<file path="src/rtl/cam_xclk_gen.sv">
// Multi-channel programmable camera clock generator. Divisor changes and
// enable/disable are applied only at period boundaries so no runt pulses occur.
module cam_xclk_gen #(
  parameter int unsigned NUM_CH      = 2,
  parameter int unsigned DIV_W       = 8,
  parameter int unsigned DEFAULT_DIV = 4,
  localparam int unsigned CH_W       = (NUM_CH > 1) ? $clog2(NUM_CH) : 1
) (
  input  logic              clk_in,
  input  logic              reset_n,
  input  logic              cfg_we,
  input  logic [CH_W-1:0]   cfg_ch,
  input  logic [DIV_W-1:0]  cfg_div,
  input  logic [NUM_CH-1:0] ch_en,
  output logic [NUM_CH-1:0] clk_out,
  output logic [NUM_CH-1:0] rise_stb,
  output logic [NUM_CH-1:0] active,
  output logic [NUM_CH-1:0] cfg_pending
);

  typedef enum logic {IDLE, RUN} state_e;

  state_e           state_q    [NUM_CH];
  state_e           state_d    [NUM_CH];
  logic [DIV_W-1:0] cnt_q      [NUM_CH];
  logic [DIV_W-1:0] cnt_d      [NUM_CH];
  logic [DIV_W-1:0] cur_div_q  [NUM_CH];
  logic [DIV_W-1:0] cur_div_d  [NUM_CH];
  logic [DIV_W-1:0] pend_div_q [NUM_CH];
  logic [DIV_W-1:0] pend_div_d [NUM_CH];
  logic [NUM_CH-1:0] pend_q, pend_d;
  logic [NUM_CH-1:0] clk_q, clk_d;
  logic [NUM_CH-1:0] stb_q, stb_d;
  logic [NUM_CH-1:0] act_q, act_d;

  logic             cfg_valid;
  logic [DIV_W-1:0] cfg_div_clamped;

  assign cfg_valid       = cfg_we && (32'(cfg_ch) < NUM_CH);
  assign cfg_div_clamped = (cfg_div < DIV_W'(2)) ? DIV_W'(2) : cfg_div;

  always_comb begin : next_state
    logic [DIV_W-1:0] hi_len;
    logic [DIV_W-1:0] last_cnt;
    hi_len     = '0;
    last_cnt   = '0;
    state_d    = state_q;
    cnt_d      = cnt_q;
    cur_div_d  = cur_div_q;
    pend_div_d = pend_div_q;
    pend_d     = pend_q;
    clk_d      = clk_q;
    act_d      = act_q;
    stb_d      = '0;
    for (int unsigned i = 0; i < NUM_CH; i++) begin
      hi_len   = cur_div_q[i] - (cur_div_q[i] >> 1);
      last_cnt = cur_div_q[i] - DIV_W'(1);
      unique case (state_q[i])
        IDLE: begin
          cnt_d[i] = '0;
          clk_d[i] = 1'b0;
          act_d[i] = 1'b0;
          if (ch_en[i]) begin
            state_d[i] = RUN;
            clk_d[i]   = 1'b1;
            stb_d[i]   = 1'b1;
            act_d[i]   = 1'b1;
            if (pend_q[i]) begin
              cur_div_d[i] = pend_div_q[i];
              pend_d[i]    = 1'b0;
            end
          end
        end
        RUN: begin
          if (cnt_q[i] == last_cnt) begin
            cnt_d[i] = '0;
            if (ch_en[i]) begin
              clk_d[i] = 1'b1;
              stb_d[i] = 1'b1;
              if (pend_q[i]) begin
                cur_div_d[i] = pend_div_q[i];
                pend_d[i]    = 1'b0;
              end
            end else begin
              state_d[i] = IDLE;
              clk_d[i]   = 1'b0;
              act_d[i]   = 1'b0;
            end
          end else begin
            cnt_d[i] = cnt_q[i] + DIV_W'(1);
            clk_d[i] = (cnt_q[i] + DIV_W'(1)) < hi_len;
          end
        end
        default: state_d[i] = IDLE;
      endcase
      // A write coinciding with a commit lands after it: the commit took the old pend_div.
      if (cfg_valid && (cfg_ch == CH_W'(i))) begin
        pend_div_d[i] = cfg_div_clamped;
        pend_d[i]     = 1'b1;
      end
    end
  end

  always_ff @(posedge clk_in or negedge reset_n) begin
    if (!reset_n) begin
      for (int unsigned i = 0; i < NUM_CH; i++) begin
        state_q[i]    <= IDLE;
        cnt_q[i]      <= '0;
        cur_div_q[i]  <= DIV_W'(DEFAULT_DIV);
        pend_div_q[i] <= DIV_W'(DEFAULT_DIV);
      end
      pend_q <= '0;
      clk_q  <= '0;
      stb_q  <= '0;
      act_q  <= '0;
    end else begin
      state_q    <= state_d;
      cnt_q      <= cnt_d;
      cur_div_q  <= cur_div_d;
      pend_div_q <= pend_div_d;
      pend_q     <= pend_d;
      clk_q      <= clk_d;
      stb_q      <= stb_d;
      act_q      <= act_d;
    end
  end

  assign clk_out     = clk_q;
  assign rise_stb    = stb_q;
  assign active      = act_q;
  assign cfg_pending = pend_q;

endmodule

</file>
<file path="config.mk">
export PLATFORM = asap7
export DESIGN_NAME = cam_xclk_gen
export DESIGN_NICKNAME = d
export VERILOG_FILES = /design/src/rtl/cam_xclk_gen.sv
export SDC_FILE = /design/constraint.sdc
export NUM_CORES = 1
export LEC_CHECK = 0
export ABC_AREA = 1
export BUFFER_PORTS_ARGS = -buffer_cell BUFx2_ASAP7_75t_R
export CAP_MARGIN = 20
export CORE_ASPECT_RATIO = 1.75
export CORE_MARGIN = 1
export CORE_UTILIZATION = 45
export CORNER = BC
export DETAILED_ROUTE_END_ITERATION = 6
export PLACE_DENSITY = 0.77
export SLEW_MARGIN = 20
export SYNTH_ARGS = -nofsm -noshare
export SYNTH_HDL_FRONTEND = slang
export SYNTH_SLANG_ARGS = --single-unit
export TNS_END_PERCENT = 50
</file>
<file path="constraint.sdc">
# times in ps, capacitances in fF
create_clock -name clk_in -period 260 [get_ports clk_in]
set_clock_uncertainty 15 [all_clocks]
set_input_delay 0 -clock clk_in [delete_from_list [all_inputs] [get_ports clk_in]]
set_output_delay 0 -clock clk_in [all_outputs]
set_load 1 [all_outputs]
</file>
<file path="asap7_excerpts/config.mk">
# From asap7/config.mk (excerpt)
# The design's config.mk overrides what is set with ?=.
export DONT_USE_CELLS          = *x1p*_ASAP7* *xp*_ASAP7*
export DONT_USE_CELLS          += SDF* ICG*
export MIN_ROUTING_LAYER       ?= M2
export MIN_CLK_ROUTING_LAYER   ?= M4
export MAX_ROUTING_LAYER       ?= M7
</file>
<file path="asap7_excerpts/tech.lef">
# From asap7/lef/asap7_tech_1x_201209.lef (excerpt)
LAYER M2
  TYPE ROUTING ;
  DIRECTION HORIZONTAL ;
  WIDTH 0.018 ;
  PITCH 0.045 0.036 ;
END M2
LAYER M3
  TYPE ROUTING ;
  DIRECTION VERTICAL ;
  PITCH 0.036 ;
  WIDTH 0.018 ;
END M3
LAYER M4
  TYPE ROUTING ;
  DIRECTION HORIZONTAL ;
  PITCH 0.048 ;
  WIDTH 0.024 ;
END M4
LAYER M5
  TYPE ROUTING ;
  DIRECTION VERTICAL ;
  PITCH 0.048 ;
  WIDTH 0.024 ;
END M5
LAYER M6
  TYPE ROUTING ;
  DIRECTION HORIZONTAL ;
  PITCH 0.064 ;
  WIDTH 0.032 ;
END M6
LAYER M7
  TYPE ROUTING ;
  DIRECTION VERTICAL ;
  PITCH 0.064 ;
  WIDTH 0.032 ;
  TYPE ROUTING ;
  DIRECTION VERTICAL ;
END M7
# From asap7/lef/asap7sc7p5t_28_R_1x_220121a.lef (excerpt)
SITE asap7sc7p5t
  CLASS CORE ;
  SIZE 0.054 BY 0.270 ;
END asap7sc7p5t
</file>
<file path="asap7_excerpts/setRC.tcl">
# From asap7/setRC.tcl (excerpt)
# kohm/um and fF/um, for estimates until the routed wires are extracted.
set_layer_rc -layer M2 -resistance 4.62311E-02 -capacitance 1.84542E-01
set_layer_rc -layer M3 -resistance 3.63251E-02 -capacitance 1.53955E-01
set_layer_rc -layer M4 -resistance 2.03083E-02 -capacitance 1.89434E-01
set_layer_rc -layer M5 -resistance 1.93005E-02 -capacitance 1.71593E-01
set_layer_rc -layer M6 -resistance 1.18619E-02 -capacitance 1.76146E-01
set_layer_rc -layer M7 -resistance 1.25311E-02 -capacitance 1.47030E-01
set_wire_rc -signal -resistance 3.23151E-02 -capacitance 1.73323E-01
set_wire_rc -clock -resistance 5.13971E-02 -capacitance 1.44549E-01
</file>
<file path="asap7_excerpts/cells.lib">
/* An excerpt, not the whole library; the values are those that the flow read. Cells: for some kinds
   of gate, the type with the most total area after synthesis of the first run. It also covers part
   of the worst setup path after synthesis of the first run. Some of that path's arcs have their
   delay table, with only the index points near the path's slews and loads. Further tables are
   examples, with their first few index points only. Units and nominal conditions, the same in each
   file, are given once. Other cells, attributes and tables are omitted. */
/* asap7/lib/NLDM/asap7sc7p5t_AO_RVT_FF_nldm_211120.lib.gz */
library (asap7sc7p5t_AO_RVT_FF_nldm_211120) {
  delay_model : table_lookup;
  capacitive_load_unit (1,ff);
  leakage_power_unit : "1pW";
  time_unit : "1ps";
  voltage_unit : "1V";
  nom_temperature : 0;
  nom_voltage : 0.77;
  operating_conditions (PVT_0P77V_0C) {
    process : 1;
    temperature : 0;
    voltage : 0.77;
  }
  lu_table_template (delay_template_7x7_x1) {
    variable_1 : input_net_transition;
    variable_2 : total_output_net_capacitance;
  }
  cell (AOI21x1_ASAP7_75t_R) {
    area : 0.11664;
    pin (Y) {
      direction : output;
      function : "(!A1 * !B) + (!A2 * !B)";
      max_capacitance : 23.04;
      timing () {
        related_pin : "A1";
        timing_sense : negative_unate;
        timing_type : combinational;
        cell_fall (delay_template_7x7_x1) {
          index_1 ("5, 10, 20");
          index_2 ("5.76, 11.52");
          values ( \
            "16.4825, 28.006", \
            "17.986, 29.4438", \
            "21.0177, 32.4802" \
          );
        }
      }
    }
    pin (A1) {
      direction : input;
      capacitance : 1.23979;
    }
    pin (A2) {
      direction : input;
      capacitance : 1.08977;
    }
    pin (B) {
      direction : input;
      capacitance : 1.24162;
    }
  }
}
/* asap7/lib/NLDM/asap7sc7p5t_OA_RVT_FF_nldm_211120.lib.gz */
library (asap7sc7p5t_OA_RVT_FF_nldm_211120) {
  cell (OAI21x1_ASAP7_75t_R) {
    area : 0.11664;
    leakage_power () {
      value : 91.5746;
    }
    pin (Y) {
      direction : output;
      function : "(!A1 * !A2) + (!B)";
      max_capacitance : 46.08;
    }
    pin (A1) {
      direction : input;
      capacitance : 1.23921;
    }
    pin (A2) {
      direction : input;
      capacitance : 1.07892;
    }
    pin (B) {
      direction : input;
      capacitance : 1.37889;
    }
  }
}
/* asap7/lib/NLDM/asap7sc7p5t_SIMPLE_RVT_FF_nldm_211120.lib.gz */
library (asap7sc7p5t_SIMPLE_RVT_FF_nldm_250407) {
  lu_table_template (delay_template_7x7) {
    variable_1 : input_net_transition;
    variable_2 : total_output_net_capacitance;
  }
  cell (AND2x2_ASAP7_75t_R) {
    area : 0.08748;
    pin (Y) {
      direction : output;
      function : "(A * B)";
      max_capacitance : 92.16;
      timing () {
        related_pin : "B";
        timing_sense : positive_unate;
        timing_type : combinational;
        cell_rise (delay_template_7x7) {
          index_1 ("5, 10, 20");
          index_2 ("1.44, 2.88");
          values ( \
            "14.5526, 17.064", \
            "16.0074, 18.5079", \
            "18.674, 21.1732" \
          );
        }
      }
    }
    pin (A) {
      direction : input;
      capacitance : 0.565527;
    }
    pin (B) {
      direction : input;
      capacitance : 0.577011;
    }
  }
  cell (NAND2x1_ASAP7_75t_R) {
    area : 0.08748;
    cell_leakage_power : 73.0228;
    leakage_power () {
      value : 73.0228;
    }
    pin (Y) {
      direction : output;
      function : "(!A) + (!B)";
      max_capacitance : 46.08;
      timing () {
        related_pin : "B";
        timing_sense : negative_unate;
        timing_type : combinational;
        cell_rise (delay_template_7x7) {
          index_1 ("5, 10, 20");
          index_2 ("0.72, 1.44");
          values ( \
            "6.22961, 8.31209", \
            "7.80387, 9.91639", \
            "10.0462, 12.84" \
          );
        }
      }
    }
    pin (A) {
      direction : input;
      capacitance : 1.07898;
    }
    pin (B) {
      direction : input;
      capacitance : 1.08055;
    }
  }
  cell (NAND3x1_ASAP7_75t_R) {
    area : 0.16038;
    pin (Y) {
      direction : output;
      function : "(!A) + (!B) + (!C)";
      max_capacitance : 46.08;
      timing () {
        related_pin : "A";
        timing_sense : negative_unate;
        timing_type : combinational;
        cell_fall (delay_template_7x7) {
          index_1 ("40, 80, 160");
          index_2 ("0.72, 1.44, 2.88");
          values ( \
            "9.18388, 12.2122, 17.1297", \
            "10.3657, 14.3088, 20.8648", \
            "10.5374, 15.7732, 24.3247" \
          );
        }
      }
    }
    pin (A) {
      direction : input;
      capacitance : 1.42068;
    }
    pin (B) {
      direction : input;
      capacitance : 1.38196;
    }
    pin (C) {
      direction : input;
      capacitance : 1.33341;
    }
  }
  cell (NOR2x1_ASAP7_75t_R) {
    area : 0.08748;
    cell_leakage_power : 45.8729;
    leakage_power () {
      value : 45.8729;
    }
    pin (Y) {
      direction : output;
      function : "(!A * !B)";
      max_capacitance : 46.08;
    }
    pin (A) {
      direction : input;
      capacitance : 1.08944;
    }
    pin (B) {
      direction : input;
      capacitance : 1.10419;
    }
  }
  cell (NOR2x2_ASAP7_75t_R) {
    area : 0.1458;
    pin (Y) {
      direction : output;
      function : "(!A * !B)";
      max_capacitance : 92.16;
      timing () {
        related_pin : "B";
        timing_sense : negative_unate;
        timing_type : combinational;
        cell_rise (delay_template_7x7) {
          index_1 ("20, 40");
          index_2 ("11.52, 23.04");
          values ( \
            "24.08, 38.9748", \
            "30.3126, 45.4381" \
          );
        }
      }
    }
    pin (A) {
      direction : input;
      capacitance : 2.10831;
    }
    pin (B) {
      direction : input;
      capacitance : 2.22658;
    }
  }
  cell (XOR2x2_ASAP7_75t_R) {
    area : 0.16038;
    cell_leakage_power : 157.72;
    leakage_power () {
      value : 157.72;
    }
    pin (Y) {
      direction : output;
      function : "(A * !B) + (!A * B)";
      max_capacitance : 92.16;
      timing () {
        related_pin : "A";
        timing_sense : non_unate;
        timing_type : combinational;
        cell_rise (delay_template_7x7) {
          index_1 ("5, 10, 20");
          index_2 ("1.44, 2.88");
          values ( \
            "23.4709, 26.0977", \
            "24.9618, 27.5928", \
            "27.5547, 30.1879" \
          );
        }
      }
    }
    pin (A) {
      direction : input;
      capacitance : 0.995826;
    }
    pin (B) {
      direction : input;
      capacitance : 1.08174;
    }
  }
}
/* asap7/lib/NLDM/asap7sc7p5t_SEQ_RVT_FF_nldm_220123.lib */
library (asap7sc7p5t_SEQ_RVT_FF_nldm_220123) {
  lu_table_template (delay_template_7x7) {
    variable_1 : input_net_transition;
    variable_2 : total_output_net_capacitance;
  }
  power_lut_template (passive_power_template_7x1) {
    variable_1 : input_transition_time;
  }
  cell (DFFASRHQNx1_ASAP7_75t_R) {
    area : 0.37908;
    leakage_power () {
      value : 190.671;
    }
    pin (QN) {
      direction : output;
      function : "IQN";
      max_capacitance : 46.08;
      timing () {
        related_pin : "CLK";
        timing_sense : non_unate;
        timing_type : rising_edge;
        cell_fall (delay_template_7x7) {
          index_1 ("5, 10");
          index_2 ("5.76, 11.52, 23.04");
          values ( \
            "56.3899, 71.9257, 99.6584", \
            "57.9249, 73.4601, 101.169" \
          );
        }
      }
    }
    pin (CLK) {
      direction : input;
      capacitance : 0.503152;
      internal_power () {
        when : "(!D * !RESETN * !SETN * !QN)";
        rise_power (passive_power_template_7x1) {
          index_1 ("5, 10");
          values ( \
            "0.3345, 0.32966" \
          );
        }
      }
    }
    pin (D) {
      direction : input;
      capacitance : 0.623429;
    }
    pin (RESETN) {
      direction : input;
      capacitance : 0.802909;
    }
    pin (SETN) {
      direction : input;
      capacitance : 1.16446;
    }
    ff (IQN,IQNN) {
      clear : "!SETN";
      clocked_on : "CLK";
      next_state : "!D";
      preset : "!RESETN";
    }
  }
}
</file>
The excerpt's cells in the synthesized netlist of the first run
- cells by type (cell ; count ; area (um2)):
    DFFASRHQNx1 ; 58 ; 21.987
    XOR2x2 ; 39 ; 6.255
    NAND2x1 ; 63 ; 5.511
    OAI21x1 ; 44 ; 5.132
    NOR2x1 ; 53 ; 4.636
    NAND3x1 ; 27 ; 4.330
    AOI21x1 ; 17 ; 1.983
    AND2x2 ; 17 ; 1.487
    NOR2x2 ; 2 ; 0.292
    types not in the excerpt (20) ; 169 ; 13.355
    total ; 489 ; 64.968

Slew, load and delay along the worst setup path after synthesis of the first run
No wires, ideal clock.
- path kind: register to register
- clock arrival at the launching flip-flop: 0.0 ps
- arcs (cell ; timing arc ; edge in and out ; input slew (ps) ; fanout ; load capacitance (fF) ; arc delay (ps) ; output arrival (ps)):
    DFFASRHQNx1 ; CLK to QN ; rise to fall ; 0.0 ; 4 ; 6.17 ; 56.0 ; 56.0
    NAND2x1 ; A to Y ; fall to rise ; 42.4 ; 3 ; 2.87 ; 25.3 ; 81.3
    NOR2x1 ; B to Y ; rise to fall ; 29.5 ; 1 ; 1.00 ; 11.0 ; 92.4
    XOR2x2 ; A to Y ; fall to rise ; 13.3 ; 1 ; 0.92 ; 24.9 ; 117.2
    XOR2x2 ; A to Y ; rise to rise ; 7.9 ; 2 ; 1.66 ; 24.7 ; 142.0
    AND2x2 ; B to Y ; rise to rise ; 9.8 ; 1 ; 1.22 ; 15.6 ; 157.5
    AOI21x1 ; A1 to Y ; rise to fall ; 7.8 ; 8 ; 7.46 ; 20.7 ; 178.2
    NOR2x2 ; B to Y ; fall to rise ; 37.4 ; 9 ; 11.95 ; 30.1 ; 208.3
    NAND3x1 ; A to Y ; rise to fall ; 43.1 ; 1 ; 1.08 ; 10.8 ; 219.1
    NAND2x1 ; B to Y ; fall to rise ; 18.5 ; 1 ; 0.62 ; 9.4 ; 228.5
- data arrival time: 228.5 ps
- data required time: 229.9 ps
- setup slack: 1.4 ps

==> results.ini, run 1 <==
[status]
status = finished clean

[die]
fp-row-count = 58
die-area_sq_um = 198
core_area_sq_um = 141
die_y_um = 17.9
dieWidth_um = 11.1
ios = 22
start_util_pct = 46.0

[placement]
port_buffers = 21
gp_congestion = 0.583
hpwl_um = 927

[yosys]
yosysWarnings = 1
synth_top_area_share_pct = 33.8
syn_area_sq_um = 65.0
synth.top_cells.by_area = DFFASRHQNx1, XOR2x2, NAND2x1
synth_top_area_cell = DFFASRHQNx1
syn_area_per_cell_sq_um = 0.133
ys_seq_elements = 58
yosysMostFrequentCell = INVx1
syn-instance-count = 489
ys_async_sr_fraction_pct = 100
yosysSeqAreaShare_pct = 33.8
ys_types = 29
yosys_most_used_dff = DFFASRHQNx1
yosys-top-cells-count = INVx1, NAND2x1, DFFASRHQNx1, NOR2x1, OAI21x1

[finish]
n_antenna_cell = 0
drive_gt1_share_pct = 34.1
area_delta_synth_final_pct = 26.0
fillers = 756
finalNetCount = 683

[clock_tree]
cts_root_buf = BUFx4
clock-sinks = 58
clkSlewWorstSetupHoldPaths_ps = 16
clk_latency_ps = 46
cts_buffers = 9
cts-htree-levels = 3
cts_tree = done
clock_path_buffers = 2

[min_path]
min_path_type = primary input to register

[grt]
grt_usage_pct = 7.64
grt_pass1_vias = 4469
grt-ovfl-total = 0
grt_pass1_wl_um = 1950
grt_max_degree = 35

[route]
routedWlPerCell_um = 1.48
firstDrtPassIters = 3
drt_drc_violations_left = 0
drt.antenna.violating_nets = 0
routed_via_density = 5.62
drtIter0Drc = 44
wirelength_um = 1170
vias = 4440

[power]
powerDensity_nw_per_um2 = 7510
finalPower_mw = 0.615
power.leakage_nw = 49.3
ir_drop_mv = 2.72

[timing]
period_share_pct = 99.2
fin_crit_ps = 258
setup_viol = 0
rsz0062_at_grt = yes
worstMarginPinSlew_ps = 130
relSlewSlack_pct = 59.5
final_max_slew_viol_count = 0
hold_slack_ps = 1.20
finalHoldViolCount = 0
fmax_mhz = 3880

[worst_setup_path]
crit_path_start_kind = register
cp-end-kind = register
crit_fanout = 5
path_class = register to register
r2r_setup_slack_ps = 2
worstPathArrival_ps = 276
cp.required_ps = 278

[job]
max_cap_violations = 0

==> stage by stage <==
step | std cells | utilization, % | instance area, sq um | TNS (ps) | worst slack, ps
final | 790 | 58.0 | 81.9 | 0 | 2.02
after detailed placement | 702 | 52.5 | 74.2 | 0 | 1.31
after global routing | 790 | 58.0 | 81.9 | -13.4 | -4.54
after global placement | 702 | 52.5 | 74.2 | 0 | 3.90
after CTS | 779 | 57.0 | 80.5 | -0.936 | -0.692
after floorplan | 546 | - | 67.5 | 0 | 1.43
==> what timing repair did <==
action                                  4_1_cts  5_1_grt
gates cloned                                  0        1
endpoints found under the hold margin        83        0
gates resized for setup                       0        7
setup buffers                                 0       10
endpoints found under the setup margin        5       22
pin swaps                                     1       15
hold buffers                                 61        0
==> flip-flops by register name, summed over array words and instances (netlist names) <==
register and cells:
clk_out 2, cnt_q 16, rise_stb 2, cfg_pending 2, state_q 2, cur_div_q 16, pend_div_q 16, active 2
==> routing by layer <==
layer  routed length [um]  up-vias  global-route usage, %
M7                      0        -                      0
M6                      0        0                      0
M5                     34        0                   2.50
M4                     52       32                   1.65
M3                    751      130                   19.8
M2                    336     2445                   12.3
M1                      -     1833                      -
==> cell type report <==
type                    instances  area [sq um]  share of cell area, %
clock buffers                  13          1.63                   2.00
clock inverters                 3         0.233                  0.285
inverters                      78          3.51                   4.29
multi-input cells             339          38.6                   47.2
flip-flops and latches         58          22.0                   26.9
well taps                     116          3.38                   4.13
tie cells                      58          2.54                   3.10
repair buffers                125          9.97                   12.2
==> where the power goes <==
group,internal [mW],total (mW),leakage (nW),switching [mW]
logic,0.0347,0.0805,41.4,0.0457
registers,0.238,0.242,6.34,0.00347
clock network,0.162,0.292,1.50,0.131
==> cell usage in the layout (no fill, tap or decap), drive strengths merged, types with 6 or more instances in the layout <==
master and instances:
AND2 17, TIEHI 58, NAND2 69, AO21 23, INV 81, XNOR2 8
NOR3 8, AOI21 17, NAND3 27, OA21 6, DFFASRHQN 58, NOR2 56
XOR2 40, BUF 138, AND3 14, OAI21 44
==> worst paths after layout <==
| check | from | endpoint | depth (start not counted) |
|---|---|---|---|
| max | cur_div_q[2] | cur_div_q[6] | 10 |
| min | cfg_div[1] | pend_div_q[9] | 7 |
| max reg2reg | cur_div_q[2] | cur_div_q[6] | 10 |
| min reg2reg | pend_div_q[7] | cur_div_q[7] | 3 |
| max in group asynchronous | reset_n | cur_div_q[2] | 6 |
| min in group asynchronous | reset_n | cnt_q[13] | 7 |
==> logic make-up after synthesis <==
logic type / share of synthesized area (%)
buffers and inverters: 7.27
XOR/XNOR: 11.9
other: 0.0673
flip-flops: 33.8
AO/OA/AOI/OAI: 15.5
AND/OR/NAND/NOR: 31.4
==> critical path, cell delays in order, from the launching register on <==
cell         delay [ps]
DFFASRHQNx1          57
BUFx3                24
INVx4                 6
XOR2x1               15
XOR2x2               28
AND2x2               15
AND2x2               14
AOI21x1              21
NOR2x2               24
NAND3x1              10
NAND2x1              12
Note: power is estimated with default switching activity, not from simulation.
==> run 2: changes to the inputs <==
--- a/config.mk
+++ b/config.mk
@@ -8,7 +8,7 @@
 export ABC_AREA = 1
 export BUFFER_PORTS_ARGS = -buffer_cell BUFx2_ASAP7_75t_R
 export CAP_MARGIN = 20
-export CORE_ASPECT_RATIO = 1.75
+export CORE_ASPECT_RATIO = 2
 export CORE_MARGIN = 1
 export CORE_UTILIZATION = 45
 export CORNER = BC
==> run 2 against run 1 <==
Worst setup slack lost 1.5 ps. Die area grew 0.52%. Combinational power grew 1%. First-iteration DRC count grew 100%. Total power shrank 9.3%. Core utilization grew 0.38 points. Sequential share of layout area shrank 0.14 points. Critical path type unchanged. Critical endpoint is now cur_div_q[5]. Largest power group is now registers. Highest routed layer unchanged.
==> results.ini, run 2 (synthesis results as in run 1) <==
[worst_setup_path]
cp.required_ps = 277  ; about the same
slowest_stage = DFFASRHQNx1
ff2ff_path_depth = 10  ; unchanged
crit_fanout = 5  ; unchanged
cp_cell_sequence = NAND2x2 > NOR2x2 > NAND2x2 > XOR2x2 > OAI21x1 > NOR2x1 > AOI21x1 > NOR2x2 > NAND3x1 > NAND2x1
cp-end-kind = register
r2r-start = cur_div_q[3]
crit_path_start_kind = register
path_class = register to register
critPathMaxStageDelay_ps = 58  ; about the same
crit_path_start = cur_div_q[3]
worstPathArrival_ps = 277  ; about the same

[route]
routed_via_density = 5.70  ; +1.4%
firstDrtPassIters = 3  ; unchanged
drtIter0Drc = 90  ; +100%
wirelength_um = 1290  ; +10%
routedWlPerCell_um = 1.61  ; +8.5%
drt.antenna.violating_nets = 0  ; unchanged
drt_drc_violations_left = 0  ; unchanged
vias = 4567  ; +2.9%

[power]
powerDensity_nw_per_um2 = 6770  ; -9.8%
clkPwrFrac_pct = 42.0  ; -5.6 points
power.leakage_nw = 50.2  ; +1.9%
seqPwrFrac_pct = 43.4  ; +4.1 points
ir_drop_mv = 2.92  ; +7.2%
internal_power_mw = 0.374  ; -14%
p_comb_share_pct = 14.6  ; +1.5 points
switching_share_pct = 32.9  ; +3.6 points
p_switching_mw = 0.183  ; +1.9%

[timing]
finalHoldViolCount = 0  ; unchanged
final_max_slew_viol_count = 0  ; unchanged
fmax_mhz = 3850  ; -0.58%
worstMarginPinSlew_ps = 94.2  ; -35.5 ps
hold_slack_ps = 2.04  ; +0.839 ps
setup_viol = 0  ; unchanged
period_share_pct = 99.8  ; +0.58 points
layout_setup_ws_ps = 0.522  ; -1.50 ps
relSlewSlack_pct = 70.6  ; +11 points
fin_crit_ps = 259  ; +1.50 ps
setup_tns_ps = 0  ; unchanged
rsz0062_at_grt = yes

[die]
dieWidth_um = 10.5  ; -5.3%
start_util_pct = 46.1  ; +0.067 points
die-area_sq_um = 199  ; +0.52%
fp-row-count = 62  ; +6.9%
core_area_sq_um = 141  ; -0.14%
die_y_um = 19.0  ; +6.1%
ios = 22  ; unchanged

[finish]
top_regs = cnt_q: 16 flops, cur_div_q: 16 flops, pend_div_q: 16 flops
mostFrequentLayoutCells = BUFx2, INVx1, NAND2x1
utilization_pct = 58.3  ; +0.38 points
area_delta_synth_final_pct = 26.6
drive_gt1_share_pct = 34.7  ; +0.59 points
layout_commonest_cell = BUFx2
finalNetCount = 687  ; +0.59%
fin_cells = 801  ; +1.4%
n_antenna_cell = 0  ; unchanged

[clock_tree]
cts_root_buf = BUFx4
cts-htree-levels = 3  ; unchanged
clkSlewWorstSetupHoldPaths_ps = 17  ; about the same
clock-sinks = 58  ; unchanged
cts_tree = done
clk_latency_ps = 46  ; about the same
clock_path_buffers = 2  ; unchanged
cts_buffers = 9  ; unchanged

[placement]
pre_cts_ws_ps = -1.36  ; -2.67 ps
port_buffers = 21  ; unchanged
hpwl_um = 991  ; +7.0%
dp.cells = 709  ; +1.0%
gp_congestion = 0.578  ; -0.82%

[grt]
grt_usage_pct = 8.11  ; +0.47 points
grt_pass1_wl_um = 2070  ; +6.0%
grt_max_degree = 23  ; -34%
grt_pass1_vias = 4712  ; +5.4%
grt-ovfl-total = 0  ; unchanged

[job]
max_cap_violations = 0  ; unchanged

[min_path]
min_path_type = primary input to async pin

[status]
status = finished clean

run 2: power by group through the flow:
stage / clock (mW) / combinational (mW) / sequential (mW)
2_1_floorplan: 0 / 0.0388 / 0.247
3_3_place_gp: 0 / 0.0561 / 0.247
3_5_place_dp: 0 / 0.0566 / 0.248
4_1_cts: 0.234 / 0.0788 / 0.242
5_1_grt: 0.245 / 0.0850 / 0.242
6_report: 0.234 / 0.0814 / 0.242
run 2: routing by layer:
layer	wire length [um]	GRT usage (%)	up-vias
M6	0	0	0
M7	0	0	-
M1	-	-	1840
M2	354	12.5	2526
M3	839	21.3	160
M5	45	3.22	0
M4	51	1.28	41
run 2: path summary, 6_finish.rpt:
kind | endpoint | slack [ps]
max in group asynchronous | cur_div_q[10] | 150
setup reg to reg | cur_div_q[5] | 0.5
hold reg to reg | cur_div_q[7] | 34
setup / recovery | cur_div_q[5] | 0.5
hold / removal | cnt_q[6] | 2
min in group clk_in | pend_div_q[1] | 2
run 2: final cells by class:
type	instances	area [sq um]
clock buffer	11	1.06
clock inverter	4	0.350
timing repair buffer	128	10.4
fill	740	58.7
tie	58	2.54
tap	124	3.62
sequential	58	22.0
inverter	78	3.53
multi-input combinational	340	38.8
run 2: worst max-delay path: cells and delay by family (launching register included):
kind / cells / cell delay (ps)
and+or+nand+nor: 7 / 108
DFF: 1 / 58
AOI/OAI and AO/OA: 2 / 32
xor gates and xnor gates: 1 / 26
run 2: what timing repair did:
action                     4_1_cts  5_1_grt
pin swaps                        1       14
setup buffers                    0       15
setup endpoints to repair        8       20
gates cloned                     0        2
hold buffers                    60        0
hold endpoints to repair       100        0
gates resized for setup          0       12
run 2: per-stage QoR:
step,power [mW],cell area (sq um)
floorplan,0.286,67.5
global placement,0.303,74.4
detailed placement,0.304,74.4
CTS,0.555,80.2
global route,0.572,82.3
finish,0.557,82.3
==> run 3: changes to the inputs <==
--- a/config.mk
+++ b/config.mk
@@ -5,15 +5,15 @@
 export SDC_FILE = /design/constraint.sdc
 export NUM_CORES = 1
 export LEC_CHECK = 0
-export ABC_AREA = 1
+export ABC_AREA = 0
 export BUFFER_PORTS_ARGS = -buffer_cell BUFx2_ASAP7_75t_R
 export CAP_MARGIN = 20
 export CORE_ASPECT_RATIO = 2
 export CORE_MARGIN = 1
-export CORE_UTILIZATION = 45
+export CORE_UTILIZATION = 56
 export CORNER = BC
 export DETAILED_ROUTE_END_ITERATION = 6
-export PLACE_DENSITY = 0.77
+export PLACE_DENSITY = 0.9
 export SLEW_MARGIN = 20
 export SYNTH_ARGS = -nofsm -noshare
 export SYNTH_HDL_FRONTEND = slang
==> run 3 against run 2 <==
Non-clock buffer count shrank 15. Synthesized cell count fell by 25%. Wire length fell by 17%. Worst setup slack improved by 4.5 ps. Clock-buffer cell count decreased by 1. Critical path type unchanged.
==> results.ini, run 3 <==
[timing]
hold_slack_ps = 1.72  ; -0.319 ps
relSlewSlack_pct = 55.5  ; -15 points
period_share_pct = 98.1  ; -1.7 points
rsz0062_at_grt = no
final_max_slew_viol_count = 0  ; unchanged
finalHoldViolCount = 0  ; unchanged
fin_crit_ps = 255  ; -4.46 ps
setup_tns_ps = 0  ; unchanged
worstMarginPinSlew_ps = 142  ; +48.1 ps
setup_viol = 0  ; unchanged
fmax_mhz = 3920  ; +1.8%

[die]
core_area_sq_um = 95.2  ; -33%
dieWidth_um = 8.96  ; -15%
die-area_sq_um = 142  ; -29%
die_y_um = 15.9  ; -16%
fp-row-count = 51  ; -18%
start_util_pct = 56.9  ; +11 points
ios = 22  ; unchanged

[route]
wirelength_um = 1070  ; -17%
routed_via_density = 6.17  ; +8.2%
firstDrtPassIters = 4  ; +1
drt_drc_violations_left = 0  ; unchanged
vias = 3900  ; -15%
wl_m2_um = 296  ; -16%
routedWlPerCell_um = 1.70  ; +5.4%
drt.antenna.violating_nets = 0  ; unchanged
drtIter0Drc = 70  ; -22%
wl_m4_um = 56  ; +9.8%
wl_m3_um = 669  ; -20%

[worst_setup_path]
path_class = register to register
crit_path_start_kind = register
worstPathArrival_ps = 273  ; -4 ps
crit_fanout = 10  ; +5
cp-end-kind = register
cp.required_ps = 278  ; about the same

[finish]
n_antenna_cell = 0  ; unchanged
fillers = 459  ; -38%
utilization_pct = 71.2  ; +13 points
top_regs = cnt_q: 16 flops, cur_div_q: 16 flops, pend_div_q: 16 flops
layout_commonest_cell = BUFx2
area_delta_synth_final_pct = 25.0
fin_area_sq_um = 67.7  ; -18%
drive_gt1_share_pct = 44.0  ; +9.3 points
mostFrequentLayoutCells = BUFx2, DFFASRHQNx1, TIEHIx1
finalNetCount = 540  ; -21%

[yosys]
synth_top_area_cell = DFFASRHQNx1
ys_seq_elements = 58  ; unchanged
synthXorXnorAreaFrac_pct = 9.50  ; -2.4 points
yosysMostFrequentCell = DFFASRHQNx1
yosys-top-cells-count = DFFASRHQNx1, OA21x2, NAND2x1, AND2x2, INVx1
syn_area_sq_um = 54.2  ; -17%
yosys_most_used_dff = DFFASRHQNx1
synth.top_cells.by_area = DFFASRHQNx1, OA21x2, XOR2x2
yosysWarnings = 1  ; unchanged
syn_area_per_cell_sq_um = 0.148  ; +11%
ys_types = 40  ; +38%
synth_top_area_share_pct = 40.6  ; +6.7 points
syn-instance-count = 367  ; -25%
synth_compound_area_share_pct = 20.7  ; +5.2 points
synthAdderAreaFrac_pct = 0.727  ; +0.73 points
ys_async_sr_fraction_pct = 100  ; unchanged
yosysSeqAreaShare_pct = 40.6  ; +6.7 points
synth-simple-area-share_pct = 22.7  ; -8.8 points
synth_comb_area_leader = simple AND/OR/NAND/NOR gates

[status]
status = finished clean

[clock_tree]
clock_path_buffers = 2  ; unchanged
cts_tree = done
cts-htree-levels = 3  ; unchanged
clk_latency_ps = 46  ; about the same
cts_root_buf = BUFx4
cts.repair.resized = 0  ; unchanged
cts_buffers = 9  ; unchanged
clock-sinks = 58  ; unchanged
clkSlewWorstSetupHoldPaths_ps = 15  ; -2 ps

[grt]
grt_pass1_wl_um = 1760  ; -15%
grt-ovfl-total = 0  ; unchanged
grt_usage_pct = 10.1  ; +2.0 points
grt_max_degree = 42  ; +83%
grt_pass1_vias = 3873  ; -18%

[placement]
port_buffers = 21  ; unchanged
dpl-instance-area_sq_um = 61.8  ; -17%
hpwl_um = 804  ; -19%
gp_congestion = 0.547  ; -5.4%

[power]
p_comb_share_pct = 37.3  ; +23 points
seqPwrFrac_pct = 38.5  ; -4.9 points
internal_power_mw = 0.652  ; +74%
finalPower_mw = 0.981  ; +76%
power.leakage_nw = 41.2  ; -18%
ir_drop_mv = 3.68  ; +26%
clkPwrFrac_pct = 24.3  ; -18 points
powerDensity_nw_per_um2 = 14500  ; +110%
p_switching_mw = 0.329  ; +80%
switching_share_pct = 33.6  ; +0.70 points

[min_path]
min_path_type = primary input to register

[job]
max_cap_violations = 0  ; unchanged

run 3: cell count changes in the layout (fill, tap and decap cells not counted), moves of 11 or more:
cell / previous run / this run
INVx1: 72 / 21
NAND2x1: 63 / 28
NOR2x1: 49 / 15
OAI21x1: 44 / 13
NAND3x1: 27 / 2
OA21x2: 6 / 29
XOR2x2: 39 / 18
OR3x1: 2 / 16
BUFx3: 40 / 29
run 3: worst paths after layout:
check                               startpoint             end  slack (ps)  depth (start not counted)
worst min-delay path                    cfg_we   pend_div_q[8]           2                          6
min in group asynchronous              reset_n        cnt_q[6]           7                          7
max in group asynchronous              reset_n  pend_div_q[10]         147                          6
worst max-delay path                  cnt_q[8]      clk_out[0]           5                          8
worst max register to register        cnt_q[8]      clk_out[0]           5                          8
worst min register to register  cfg_pending[1]  cfg_pending[1]          25                          1
run 3: cells by family (layout without fill, tap and decap cells):
family | after synthesis | after routing
AOI/OAI and AO/OA | 98 | 98
xor gates and xnor gates | 32 | 32
adders and majority gates | 3 | 3
buffers and inverters | 44 | 150
DFF | 58 | 58
other | 1 | 58
and+or+nand+nor | 131 | 131
run 3: per-layer routing:
metal  GRT usage, %  share of wire, %  vias to the layer above
M5             4.36               4.7                        0
M2             15.8                28                     2171
M3             25.4                62                      168
M1                -                 -                     1520
M7                0                 0                        -
M4             2.37               5.2                       41
M6                0                 0                        0
run 3: timing repair:
item	4_1_cts	5_1_grt
hold buffers	62	0
setup buffers	0	0
hold endpoints to repair	83	0
run 3: per-stage QoR:
stage                     instances  worst slack, ps
after global routing            632             1.53
after detailed placement        555             10.6
after global placement          555             13.6
after floorplan                 424             7.99
final                           632             4.99
after CTS                       632             8.20
run 3: critical path, stage by stage (launching register included):
cell	delay (ps)
DFFASRHQNx1	61
INVx1	23
OR4x1	29
AO21x1	20
AO221x1	22
OA21x2	29
INVx4	11
OR4x1	12
OA22x2	15
run 3: cell type report:
| cell class | count | area, sq um | share of cell area, % |
|---|---|---|---|
| clock inverter | 5 | 0.365 | 0.538 |
| tie | 58 | 2.54 | 3.75 |
| sequential | 58 | 22.0 | 32.5 |
| clock buffer | 10 | 1.09 | 1.61 |
| multi-input combinational | 264 | 29.0 | 42.9 |
| timing repair buffer | 113 | 8.73 | 12.9 |
| tap | 102 | 2.97 | 4.39 |
| inverter | 22 | 1.01 | 1.49 |
run 3: power groups by stage:
stage                     registers [mW]  clock network, mW  logic [mW]
after floorplan                    0.372                  0       0.307
after global placement             0.383                  0       0.332
after detailed placement           0.384                  0       0.336
after CTS                          0.377              0.239       0.363
after global routing               0.380              0.250       0.378
final                              0.377              0.238       0.366
